## config.mk

```make
export PLATFORM = ihp-sg13g2
export DESIGN_NAME = risc_pc_unit
export DESIGN_NICKNAME = d
export VERILOG_FILES = /design/src/rtl/risc_pkg.sv /design/src/rtl/risc_ras.sv /design/src/rtl/risc_pc_unit.sv
export SDC_FILE = /design/constraint.sdc
export NUM_CORES = 1
export LEC_CHECK = 0
export ABC_AREA = 1
export BUFFER_PORTS_ARGS = -buffer_cell sg13g2_buf_2
export CAP_MARGIN = 5
export CORE_AREA = 18 18 81 84
export CTS_CLUSTER_DIAMETER = 40
export DETAILED_ROUTE_END_ITERATION = 6
export DIE_AREA = 0 0 99 102
export GPL_ROUTABILITY_DRIVEN = 0
export PLACE_DENSITY_LB_ADDON = 0.2
export SLEW_MARGIN = 5
export SYNTH_ARGS = -nofsm -noshare
export SYNTH_HDL_FRONTEND = slang
export SYNTH_HIERARCHICAL = 1
export SYNTH_SLANG_ARGS = --single-unit
```

## constraint.sdc

```tcl
create_clock -name clk -period 3.1 [get_ports clk]
set_clock_uncertainty 0.2 [all_clocks]
set_input_delay 0.62 -clock clk [delete_from_list [all_inputs] [get_ports clk]]
set_output_delay 0.62 -clock clk [all_outputs]
set_load 0.02 [all_outputs]
```

## src/rtl/risc_pkg.sv

```systemverilog
// Shared definitions for the RISC program-counter unit: FSM state encoding,
// next-PC select encoding and default sizing constants.
package risc_pkg;

   localparam int unsigned PC_W_DEF      = 8;
   localparam int unsigned RAS_DEPTH_DEF = 4;

   typedef enum logic [1:0] {
      ST_BOOT = 2'd0,
      ST_RUN  = 2'd1,
      ST_HALT = 2'd2
   } state_e;

   typedef enum logic [1:0] {
      NPC_HOLD = 2'd0,
      NPC_POP  = 2'd1,
      NPC_BR   = 2'd2,
      NPC_INC  = 2'd3
   } npc_sel_e;

endpackage

```

## src/rtl/risc_ras.sv

```systemverilog
// Hardware return-address stack: circular LIFO with write pointer and entry
// count. A push while full overwrites the oldest entry; sticky overflow and
// underflow flags clear only on reset. Push and pop are never requested together.
module risc_ras
   import risc_pkg::*;
#(
   parameter int unsigned PC_W      = PC_W_DEF,
   parameter int unsigned RAS_DEPTH = RAS_DEPTH_DEF
) (
   input  logic            clk,
   input  logic            reset,
   input  logic            push_i,
   input  logic            pop_i,
   input  logic [PC_W-1:0] push_data_i,
   output logic [PC_W-1:0] pop_data_o,
   output logic            empty_o,
   output logic            full_o,
   output logic            ovf_o,
   output logic            unf_o
);

   localparam int unsigned PtrW = $clog2(RAS_DEPTH);
   localparam int unsigned CntW = PtrW + 1;

   logic [PC_W-1:0] mem_q [RAS_DEPTH];
   logic [PtrW-1:0] ptr_q, ptr_d, top_idx;
   logic [CntW-1:0] cnt_q, cnt_d;
   logic            ovf_q, ovf_d, unf_q, unf_d;

   // ptr_q is the next write slot, so the newest entry sits one below it;
   // when full it also points at the oldest entry, which a push overwrites.
   assign top_idx    = ptr_q - PtrW'(1);
   assign pop_data_o = mem_q[top_idx];
   assign empty_o    = (cnt_q == '0);
   assign full_o     = (cnt_q == CntW'(RAS_DEPTH));
   assign ovf_o      = ovf_q;
   assign unf_o      = unf_q;

   // Pointer, count and sticky flag next-state
   always_comb begin
      ptr_d = ptr_q;
      cnt_d = cnt_q;
      ovf_d = ovf_q;
      unf_d = unf_q;
      if (push_i) begin
         ptr_d = ptr_q + PtrW'(1);
         if (full_o) begin
            ovf_d = 1'b1;
         end else begin
            cnt_d = cnt_q + CntW'(1);
         end
      end else if (pop_i) begin
         if (empty_o) begin
            unf_d = 1'b1;
         end else begin
            ptr_d = top_idx;
            cnt_d = cnt_q - CntW'(1);
         end
      end
   end

   // Control state with synchronous reset; reset discards all entries
   always_ff @(posedge clk) begin
      if (reset) begin
         ptr_q <= '0;
         cnt_q <= '0;
         ovf_q <= 1'b0;
         unf_q <= 1'b0;
      end else begin
         ptr_q <= ptr_d;
         cnt_q <= cnt_d;
         ovf_q <= ovf_d;
         unf_q <= unf_d;
      end
   end

   // Entry storage; contents are qualified by the count so need no reset
   always_ff @(posedge clk) begin
      if (push_i && !reset) begin
         mem_q[ptr_q] <= push_data_i;
      end
   end

endmodule

```

## src/rtl/risc_pc_unit.sv

```systemverilog
// Program-counter and fetch-sequencing unit: BOOT/RUN/HALT sequencing, stall,
// taken branches and call/return. The return-address stack is built only when
// PC_UNIT_RAS_EN is defined; otherwise call is ignored, ret increments and the
// stack flags are tied constants.
module risc_pc_unit
   import risc_pkg::*;
#(
   parameter int unsigned PC_W      = PC_W_DEF,
   parameter int unsigned RESET_PC  = 0,
   parameter int unsigned STEP      = 1,
   parameter int unsigned RAS_DEPTH = RAS_DEPTH_DEF
) (
   input  logic            clk,
   input  logic            reset,
   input  logic            stall,
   input  logic            halt,
   input  logic            resume,
   input  logic            br_valid,
   input  logic [PC_W-1:0] br_target,
   input  logic            call,
   input  logic            ret,
   output logic [PC_W-1:0] pc,
   output logic            pc_valid,
   output logic            ras_empty,
   output logic            ras_full,
   output logic            ras_ovf,
   output logic            ras_unf
);

   localparam logic [PC_W-1:0] StepV   = PC_W'(STEP);
   localparam logic [PC_W-1:0] ResetPc = PC_W'(RESET_PC);

`ifdef PC_UNIT_RAS_EN
   localparam bit RasEn = 1'b1;
`else
   localparam bit RasEn = 1'b0;
`endif

   state_e          state_q, state_d;
   npc_sel_e        npc_sel;
   logic [PC_W-1:0] pc_q, pc_d, pc_inc, pop_data;
   logic            pc_valid_q;
   logic            push, pop, stack_empty;

   assign pc_inc   = pc_q + StepV;
   assign pc       = pc_q;
   assign pc_valid = pc_valid_q;

   // FSM next-state; halt beats resume because resume is only looked at in HALT
   always_comb begin
      state_d = state_q;
      case (state_q)
         ST_BOOT: state_d = ST_RUN;
         ST_RUN:  if (halt) state_d = ST_HALT;
         ST_HALT: if (resume) state_d = ST_RUN;
         default: state_d = ST_BOOT;
      endcase
   end

   // Next-PC select; halting, stalled or non-RUN cycles hold and touch no stack
   always_comb begin
      npc_sel = NPC_HOLD;
      push    = 1'b0;
      if (state_q == ST_RUN && !halt && !stall) begin
         if (ret) begin
            npc_sel = RasEn ? NPC_POP : NPC_INC;
         end else if (br_valid) begin
            npc_sel = NPC_BR;
            push    = RasEn && call;
         end else begin
            npc_sel = NPC_INC;
         end
      end
   end

   assign pop = (npc_sel == NPC_POP);

   // Next-PC mux; a pop from an empty stack falls back to a sequential step
   always_comb begin
      pc_d = pc_q;
      case (npc_sel)
         NPC_HOLD: pc_d = pc_q;
         NPC_POP:  pc_d = stack_empty ? pc_inc : pop_data;
         NPC_BR:   pc_d = br_target;
         NPC_INC:  pc_d = pc_inc;
         default:  pc_d = pc_q;
      endcase
   end

   // Registered PC, FSM state and fetch-valid
   always_ff @(posedge clk) begin
      if (reset) begin
         state_q    <= ST_BOOT;
         pc_q       <= ResetPc;
         pc_valid_q <= 1'b0;
      end else begin
         state_q    <= state_d;
         pc_q       <= pc_d;
         pc_valid_q <= (state_d == ST_RUN);
      end
   end

`ifdef PC_UNIT_RAS_EN
   risc_ras #(
      .PC_W      (PC_W),
      .RAS_DEPTH (RAS_DEPTH)
   ) u_ras (
      .clk         (clk),
      .reset       (reset),
      .push_i      (push),
      .pop_i       (pop),
      .push_data_i (pc_inc),
      .pop_data_o  (pop_data),
      .empty_o     (stack_empty),
      .full_o      (ras_full),
      .ovf_o       (ras_ovf),
      .unf_o       (ras_unf)
   );
   assign ras_empty = stack_empty;
`else
   logic unused_ras;
   assign unused_ras  = ^{push, pop, call};
   assign pop_data    = '0;
   assign stack_empty = 1'b1;
   assign ras_empty   = 1'b1;
   assign ras_full    = 1'b0;
   assign ras_ovf     = 1'b0;
   assign ras_unf     = 1'b0;
`endif

endmodule

```

==> flow_summary_export.csv, run 1 <==
group,metric,value,unit
drt,wl,2330,um
drt,drt-pass1-iter-count,4,
cells_and_area,fin_util,34.5,%
setup_path,worstPathBufferInverterCount,3,
grt,antenna_found_initial,0,
setup_path,crit_top_cell,"nor3_2",
setup_path,crit_path_start_kind,"input port",
die,core_area,4010,um^2
drt,remaining_drc_errors,0,
yosys,seq_area_frac_synth,44.6,%
clock_network,h-tree-depth,1,
grt,grt_pass1_vias,566,
cells_and_area,seqCellArea,490,um^2
die,start_util,27.4,%
clock_network,cts.sinks,10,
placement,dp_slack,1.23,ns
timing,drv_fanout,0,
yosys,ys_ff_latch,10,
die,pin_count,29,
timing,period_minus_slack,1.71,ns
pwr,ir_worst_vdd,1110,uV
setup_path,cp-end-kind,"flip-flop",
yosys,yosys_warnings,3,
die,die_y,102,um
cells_and_area,drive_gt1_share,28.3,%
setup_path,critPathMaxStageDelay,0.27,ns
timing,timing_hold_violations_final,0,
clock_network,cts_tree,"done",
grt,grt_usage,3.31,%
clock_network,cts_resized,0,
grt,grt_overflow,0,
timing,worst_pin_slew,0.298,ns
grt,grt_pass1_wl,3500,um
setup_path,cp.arrival,1.57,ns
clock_network,clkTransAtPathRegs,0.07,ns
die,rows,17,
yosys,syn_inst,79,
hold_path,hp-start,"pc[1]$_SDFFE_PP0N_",
yosys,syn-cell-area,1100,um^2
setup_path,slowest_stage,"nor3_2",
clock_network,hold_buffers,0,
clock_network,cts_buffer_depth,2,
die,die_x,99,um
setup_path,rrSetupSlack,1.67,ns
timing,setup_ws,1.39,ns
setup_path,worstPathRequired,2.95,ns
setup_path,r2r-end,"pc[1]$_SDFFE_PP0N_",
cells_and_area,multi_input_area,466,um^2
pwr,p_per_area,184,nW/um^2
clock_network,clock-root-buffer,"buf_2",
run_status,status,"finished clean",
hold_path,holdCritPathClass,"reg -> reg",
drt,wire_per_inst,20.6,um
cells_and_area,final_nets,131,
timing,slew_viol_final,0,
setup_path,critPathTopFamily,"simple AND/OR/NAND/NOR gates",
setup_path,worstPathMaxFanout,8,
yosys,ys_types,19,
setup_path,crit_type,"in -> reg",
timing,setup_violations,0,
hold_path,hold_path_depth,2,
timing,rsz0062_at_grt,"false",
job,maxCapViolCount,0,
setup_path,r2r-start,"state_q[0]$_SDFF_PP0_",
pwr,power.leakage,0.164,uW
setup_path,r2r_cells,8,
placement,dpl.hpwl,1940,um
drt,vias_per_cell,4.98,
timing,max_slew_margin,88.1,%
die,tapCellCount,0,
cells_and_area,diodes,0,
yosys,avgSynthCellArea,13.9,um^2
clock_network,clock_latency,0.16,ns
timing,max_freq,584,MHz
hold_path,whs_endpoint,"pc[1]$_SDFFE_PP0N_",
placement,port_buffers,23,
timing,fin_setup_tns,0,ns
drt,ant_nets,0,
placement,placed_cell_area,1360,um^2
clock_network,post-cts-setup-buffers,0,
cells_and_area,finalInstanceArea,1380,um^2
cells_and_area,nFillCells,289,
drt,vias,563,
clock_network,cts_made_buffers,3,
drt,drt_iter0_drc,29,
timing,timing.final.crit_share,55.3,%
grt,grt_max_degree,9,
die,dieArea,10100,um^2
setup_path,crit_chain,"buf_2 -> nor3_2 -> nand2b_2 -> buf_1 -> nor3_2 -> inv_1 -> o21ai_1 -> nor3_1",
cells_and_area,area_delta_synth_final,26.1,%
timing,holdWs,0.132,ns
-- metrics by stage --
stage	total power, uW	cells
6_report	254	113
5_1_grt	264	113
4_1_cts	256	113
3_5_place_dp	209	110
3_3_place_gp	209	110
2_1_floorplan	199	91
-- routing by layer --
layer	vias up	GRT usage, %	part of all wire [%]	wire length [um]
Metal5	-	0	0	0
Metal3	11	5.46	45	1060
Metal4	0	0	0.86	20
Metal2	227	7.99	54	1260
Metal1	325	-	-	-
-- cell families after synthesis --
family / Yosys count / synth area share (%)
buf+inv: 19 / 11.6
simple gates: 26 / 22.8
compound gates: 22 / 19.7
flops: 10 / 44.6
other cells: 2 / 1.32
-- registers in the layout (all words and copies together) (netlist names) --
register and cells:
state_q 2, pc 8
-- layout make-up --
type	instances	area share, %
clock buffer	3	1.97
inverter	13	5.50
multi-input combinational	48	33.7
sequential	10	35.4
tie	14	7.34
timing repair buffer	25	16.1
-- power by group --
group	internal (uW)	switching [uW]	total, uW
Sequential	178	2.37	181
Combinational	9.99	15.4	25.4
Clock	19.3	28.7	48.2
-- cells in the final DEF, fill, tap and decap left out, types with 2 or more instances in the layout --
| cell | netlist | final |
|---|---|---|
| buf_2 | 0 | 26 |
| nor2_1 | 3 | 3 |
| tiehi | 1 | 11 |
| nand2b_1 | 4 | 4 |
| nand2_1 | 5 | 5 |
| nor3_2 | 3 | 3 |
| inv_1 | 12 | 12 |
| nand3_1 | 7 | 7 |
| a22oi_1 | 6 | 6 |
| o21ai_1 | 3 | 3 |
| nor3_1 | 2 | 2 |
| buf_1 | 5 | 2 |
| a21oi_1 | 12 | 12 |
| tielo | 1 | 3 |
| dfrbpq_1 | 10 | 10 |
-- synthesized netlist by cell type --
cell | n | share of area [%]
a21oi_1 | 12 | 9.9
a21oi_2 | 1 | 1.3
a22oi_1 | 6 | 5.9
buf_1 | 5 | 3.3
buf_4 | 1 | 1.3
dfrbpq_1 | 10 | 45
inv_1 | 12 | 6.0
inv_4 | 1 | 0.99
nand2_1 | 5 | 3.3
nand2b_1 | 4 | 3.3
nand2b_2 | 1 | 1.3
nand3_1 | 7 | 5.8
nand4_1 | 1 | 0.99
nor2_1 | 3 | 2.0
nor3_1 | 2 | 1.7
nor3_2 | 3 | 4.5
o21ai_1 | 3 | 2.5
tiehi | 1 | 0.66
tielo | 1 | 0.66
-- how the worst max path moves through the flow --
stage,start,endpoint,slack [ns],cells past startpoint
6_report,halt,pc[1]$_SDFFE_PP0N_,1.39,8
5_1_grt,halt,pc[1]$_SDFFE_PP0N_,1.27,8
4_1_cts,halt,pc[3]$_SDFFE_PP0N_,1.41,7
3_5_place_dp,halt,pc[1]$_SDFFE_PP0N_,1.23,8
3_3_place_gp,halt,pc[1]$_SDFFE_PP0N_,1.24,8
2_1_floorplan,halt,pc[1]$_SDFFE_PP0N_,1.56,7
-- worst reg2reg max path: cells and delay by family, from the launching register on --
kind | cells | stage delay, ns
AO/OA/AOI/OAI | 1 | 0.09
flip-flops | 1 | 0.22
AND/OR/NAND/NOR | 4 | 0.53
buffers and inverters | 3 | 0.28
Power figures use the tool's default switching activity.
==> run 2: changes to the inputs <==
- ABC_AREA: 1 -> 0
- clock period: 3.1 -> 1.5 ns (I/O delays scaled with it)
==> run 2 against run 1 <==
  * Final cell count up 11%
  * Wire length up 10%
  * Critical path depth down 4
  * Worst setup slack worse by 1.1 ns
  * Clock power up 100%
  * Die area unchanged
  * Sequential share of layout area down 3.3 points
  * Global-route usage up 0.30 points
  * Critical path type is now reg -> reg
==> flow_summary_export.csv, run 2 <==
group,metric,value,unit
grt,grt_pass1_vias,641,
cells_and_area,final_cell_mix,"buf_2 (26), a21oi_1 (13), o21ai_1 (12)",
grt,grt_max_degree,9,
clock_network,cts_tree,"done",
die,rows,17,
die,pin_count,29,
timing,period_minus_slack,1.23,ns
die,die_y,102,um
timing,fin_setup_tns,0,ns
setup_path,critPathMaxStageDelay,0.27,ns
placement,port_buffers,23,
drt,ant_nets,0,
clock_network,hold_buffers,0,
setup_path,r2r-end,"pc[7]$_SDFFE_PP0N_",
grt,grt_overflow,0,
timing,setup_violations,0,
die,die_x,99,um
cells_and_area,largest_reg_flops,8,
setup_path,cp-endpoint,"pc[7]$_SDFFE_PP0N_",
timing,slew_viol_final,0,
setup_path,crit_path_start_kind,"flip-flop",
timing,max_slew_margin,90.2,%
yosys,yosysTopAreaCell,"dfrbpq_1",
clock_network,cts_made_buffers,3,
clock_network,clock-root-buffer,"buf_2",
drt,wire_per_inst,20.6,um
setup_path,crit_type,"reg -> reg",
placement,dpl.hpwl,2110,um
grt,grt_usage,3.61,%
drt,vias_per_cell,5.26,
setup_path,rrSetupSlack,0.27,ns
setup_path,worstPathBufferInverterCount,0,
drt,drt_iter0_drc,21,
timing,drv_fanout,0,
clock_network,clkTransAtPathRegs,0.06,ns
grt,globalRoutemetal2Util,9.17,%
yosys,yosys_warnings,3,
drt,wl,2580,um
clock_network,cts_buffer_depth,2,
pwr,ir_worst_vdd,3070,uV
drt,remaining_drc_errors,0,
setup_path,critPathTopFamily,"simple AND/OR/NAND/NOR gates",
cells_and_area,finalInstanceArea,1530,um^2
timing,max_freq,814,MHz
yosys,synth_flop_cell,"dfrbpq_1",
grt,top_usage_layer,"Metal2",
drt,drt-pass1-iter-count,3,
hold_path,holdCritPathClass,"in -> reg",
cells_and_area,seqCellArea,490,um^2
clock_network,cts.sinks,10,
timing,worst_pin_slew,0.245,ns
yosys,synth_top_area_share,40.5,%
cells_and_area,multi_input_area,610,um^2
pwr,p_per_area,348,nW/um^2
clock_network,post-cts-setup-buffers,0,
setup_path,worstPathRequired,1.34,ns
yosys,synth_commonest_cells,"a21oi_1 (13), o21ai_1 (12), dfrbpq_1 (10), buf_1 (8), and2_1 (7)",
cells_and_area,nFillCells,269,
setup_path,worstPathMaxFanout,7,
yosys,syn_inst,88,
setup_path,worstSetupStartpoint,"pc[0]$_SDFFE_PP0N_",
die,dieArea,10100,um^2
run_status,status,"finished clean",
cells_and_area,diodes,0,
timing,timing_hold_violations_final,0,
clock_network,cts_resized,0,
die,start_util,30.2,%
cells_and_area,area_delta_synth_final,26.1,%
yosys,ys_types,25,
timing,timing.final.crit_share,81.9,%
grt,antenna_found_initial,0,
cells_and_area,final_common_cell,"buf_2",
grt,grtUsagemetal3,5.61,%
grt,use_metal4,0,%
die,tapCellCount,0,
grt,grt_pass1_wl,3920,um
pwr,power.leakage,0.159,uW
placement,placed_cell_area,1500,um^2
yosys,synth.most_common_cell,"a21oi_1",
setup_path,crit_cells,4,
yosys,seq_area_frac_synth,40.5,%
cells_and_area,drive_gt1_share,22.4,%
cells_and_area,final_nets,143,
setup_path,r2r_cells,4,
clock_network,clock_latency,0.16,ns
job,maxCapViolCount,0,
die,core_area,4010,um^2
yosys,syn-cell-area,1210,um^2
setup_path,crit_chain,"nand4_1 -> nor4_1 -> o21ai_1 -> a21oi_1",
setup_path,r2r-start,"pc[0]$_SDFFE_PP0N_",
yosys,ys_ff_latch,10,
yosys,avgSynthCellArea,13.8,um^2
setup_path,slowest_stage,"nand4_1",
yosys,synth.area.top_cells,"dfrbpq_1 (40%), a21oi_1 (9.7%), o21ai_1 (9.0%)",
clock_network,h-tree-depth,1,
timing,rsz0062_at_grt,"false",
drt,vias,657,
setup_path,cp-end-kind,"flip-flop",
setup_path,cp.arrival,1.06,ns
run 2: cell types whose count changed after synthesis, sizes merged, moves of 2 or more:
cell and delta:
nand3 -4, nor4 +4, nor2 +3, buf +2, or4 +2, nand3b +2, a22oi -5, inv -7
nand2b -4, and2 +7, o21ai +9, nand2 -3, nor3 -2
run 2: where the power goes:
group | internal [uW] | switching [uW] | total, uW
clock network | 39.9 | 56.5 | 96.5
logic | 26.3 | 35.9 | 62.2
registers | 366 | 6.60 | 373
run 2: logic make-up (layout without fill, tap and decap cells):
logic type             Yosys count  in the layout  share of synthesized area (%)
flip-flops                      10             10                           40.5
other                            2             14                           1.20
AND/OR/NAND/NOR                 34             34                           28.2
AO/OA/AOI/OAI                   27             27                           20.7
multiplexers                     1              1                           1.50
buffers and inverters           14             39                           7.95
run 2: layout make-up:
| cell class | instances | area share [%] |
|---|---|---|
| Multi-Input combinational cell | 62 | 40.0 |
| Sequential cell | 10 | 32.1 |
| Timing Repair Buffer | 30 | 17.0 |
| Tie cell | 14 | 6.66 |
| Inverter | 6 | 2.50 |
| Clock buffer | 3 | 1.78 |
run 2: per-layer routing:
metal,wire (um),part of all wire [%]
Metal2,1440,56
Metal3,1120,44
Metal4,11,0.43
Metal5,0,0
run 2: worst min-delay path by stage:
stage / from / to / cells after the start
2_1_floorplan: state_q[1]$_SDFF_PP0_ / state_q[1]$_SDFF_PP0_ / 2
3_3_place_gp: pc[5]$_SDFFE_PP0N_ / pc[5]$_SDFFE_PP0N_ / 2
3_5_place_dp: pc[3]$_SDFFE_PP0N_ / pc[3]$_SDFFE_PP0N_ / 2
4_1_cts: reset / state_q[1]$_SDFF_PP0_ / 2
5_1_grt: reset / state_q[0]$_SDFF_PP0_ / 2
6_report: reset / state_q[0]$_SDFF_PP0_ / 2
run 2: per-stage QoR:
stage	total power [uW]	util (%)	instances	hold slack, ns	setup WS [ns]
2_1_floorplan	416	-	100	0.127	0.286
3_3_place_gp	440	37.4	122	0.138	0.182
3_5_place_dp	441	37.4	122	0.143	0.175
4_1_cts	535	38.1	125	0.0886	0.283
5_1_grt	551	38.1	125	0.0916	0.149
6_report	532	38.1	125	0.0910	0.272
==> run 3: changes to the inputs <==
- clock period: 1.5 -> 1.25 ns (I/O delays scaled with it)
==> run 3 against run 2 <==
  * Utilization increased by 1.4 points
  * Largest cell class unchanged
  * Worst hold slack got worse by 0.061 ns
  * Critical path depth increased by 1
==> flow_summary_export.csv, run 3 (synthesized netlist as in run 2, its figures left out) <==
group,metric,value,unit
placement,port_buffers,23,
setup_path,worstPathMaxFanout,5,
timing,timing.final.crit_share,92.4,%
timing,period_minus_slack,1.16,ns
setup_path,crit_path_start_kind,"flip-flop",
cells_and_area,final_common_cell,"buf_2",
pwr,total_power,644,uW
cells_and_area,final_nets,148,
setup_path,critPathTopFamily,"flip-flops",
pwr,power.internal,521,uW
drt,wl_metal4,7,um
run_status,status,"finished clean",
grt,grt_max_degree,9,
timing,fin_setup_tns,0,ns
setup_path,crit_type,"reg -> reg",
clock_network,cts_made_buffers,3,
die,tapCellCount,0,
pwr,swShare,19.0,%
grt,grt_pass1_vias,723,
hold_path,holdCritPathClass,"in -> reg",
cells_and_area,diodes,0,
timing,setup_violations,0,
hold_path,whs_endpoint,"state_q[0]$_SDFF_PP0_",
cells_and_area,area_delta_synth_final,30.6,%
cells_and_area,final_cell_mix,"buf_2 (30), a21oi_1 (13), o21ai_1 (12)",
setup_path,slowest_stage,"dfrbpq_1",
drt,vias_per_cell,5.20,
die,rows,17,
setup_path,r2r-start,"state_q[0]$_SDFF_PP0_",
drt,wl,2660,um
hold_path,hold_path_depth,2,
clock_network,h-tree-depth,1,
setup_path,rrSetupSlack,0.09,ns
die,pin_count,29,
cells_and_area,final_cells,130,
drt,wire_per_inst,20.5,um
timing,timing_hold_violations_final,0,
setup_path,worstPathBufferInverterCount,2,
die,die_y,102,um
placement,placed_cells,127,
grt,grt_pass1_wl,4370,um
drt,remaining_drc_errors,0,
setup_path,cp-end-kind,"flip-flop",
drt,drt-pass1-iter-count,4,
timing,rsz0062_at_grt,"false",
die,core_area,4010,um^2
grt,antenna_found_initial,0,
clock_network,clkTransAtPathRegs,0.07,ns
cells_and_area,fin_util,39.4,%
drt,vias,676,
drt,ant_nets,0,
die,start_util,30.2,%
pwr,ir_worst_vdd,5060,uV
pwr,pwr-share-comb,12.3,%
setup_path,cp.arrival,1.00,ns
clock_network,cts_buffer_depth,2,
hold_path,hp-start,"reset",
grt,grt_usage,3.97,%
clock_network,post-cts-setup-buffers,0,
setup_path,worstPathRequired,1.10,ns
clock_network,cts_tree,"done",
drt,wl_metal3,1200,um
setup_path,r2r-end,"pc[7]$_SDFFE_PP0N_",
pwr,p_per_area,407,nW/um^2
pwr,pwr-share-seq,69.2,%
drt,drt_iter0_drc,33,
clock_network,clock-root-buffer,"buf_2",
timing,max_slew_margin,91.4,%
timing,slew_viol_final,0,
setup_path,r2r_cells,5,
pwr,clockPowerShare,18.5,%
job,maxCapViolCount,0,
pwr,power.leakage,0.154,uW
timing,drv_fanout,0,
timing,max_freq,865,MHz
placement,dpl.hpwl,2200,um
cells_and_area,drive_gt1_share,25.4,%
die,die_x,99,um
drt,wl_metal2,1450,um
setup_path,crit_chain,"inv_4 -> nor4_2 -> buf_2 -> a21o_1 -> a21oi_1",
cells_and_area,largest_reg_flops,8,
clock_network,cts.sinks,10,
die,dieArea,10100,um^2
grt,grt_overflow,0,
clock_network,clock_latency,0.17,ns
pwr,p_switching,122,uW
timing,worst_pin_slew,0.217,ns
setup_path,critPathMaxStageDelay,0.25,ns
==> run 3: cell types whose count changed in the layout (fill, tap and decap cells not counted), sizes merged <==
cell,before,now
buf,33,38
==> run 3: layout make-up <==
cell class / instances / area, um^2
repair buffers: 35 / 303
multi-input cells: 62 / 621
tie cells: 14 / 102
flip-flops and latches: 10 / 490
inverters: 6 / 38.1
clock buffers: 3 / 27.2
fillers: 277 / 2430
==> run 3: worst register-to-register path: cells and delay by family, from the launching register on <==
kind,cells,stage delay (ns)
buffers and inverters,2,0.21
AO/OA/AOI/OAI,2,0.17
AND/OR/NAND/NOR,1,0.21
flip-flops,1,0.25
==> run 3: power groups by stage <==
| stage | Clock, uW | Combinational (uW) | Sequential, uW |
|---|---|---|---|
| after floorplan | 0 | 42.2 | 457 |
| after global placement | 0 | 77.0 | 453 |
| after detailed placement | 0 | 77.6 | 454 |
| after CTS | 127 | 78.0 | 445 |
| after global routing | 140 | 88.0 | 445 |
| final | 119 | 79.0 | 446 |
==> run 3: stage by stage <==
stage | setup slack (ns) | hold WS [ns] | area [um^2]
after global placement | 0.0224 | 0.140 | 1540
final | 0.0945 | 0.0298 | 1580
after global routing | 0.00682 | 0.0255 | 1580
after floorplan | 0.0380 | 0.127 | 1300
after detailed placement | 0.00546 | 0.146 | 1540
after CTS | 0.0565 | 0.0305 | 1570
==> run 3: worst max-delay path by stage <==
stage / slack (ns) / cells past startpoint / end / start
3_5_place_dp: 0.005 / 5 / pc[7]$_SDFFE_PP0N_ / halt
3_3_place_gp: 0.02 / 5 / pc[7]$_SDFFE_PP0N_ / halt
5_1_grt: 0.007 / 4 / pc[6]$_SDFFE_PP0N_ / pc[3]$_SDFFE_PP0N_
4_1_cts: 0.06 / 5 / pc[7]$_SDFFE_PP0N_ / state_q[0]$_SDFF_PP0_
2_1_floorplan: 0.04 / 4 / pc[0]$_SDFFE_PP0N_ / state_q[0]$_SDFF_PP0_
6_report: 0.09 / 5 / pc[7]$_SDFFE_PP0N_ / state_q[0]$_SDFF_PP0_
==> run 3: what timing repair did <==
item,in CTS,in global routing
endpoints found under the setup margin,0,4
hold endpoints to repair,0,0
gates resized for setup,0,2
hold buffers,0,0
==> run 3: layer usage <==
layer | share of wire, % | track usage, % | up-vias
Metal1 | - | - | 384
Metal5 | 0 | 0 | -
Metal3 | 45 | 6.39 | 3
Metal4 | 0.26 | 0 | 0
Metal2 | 55 | 9.83 | 289
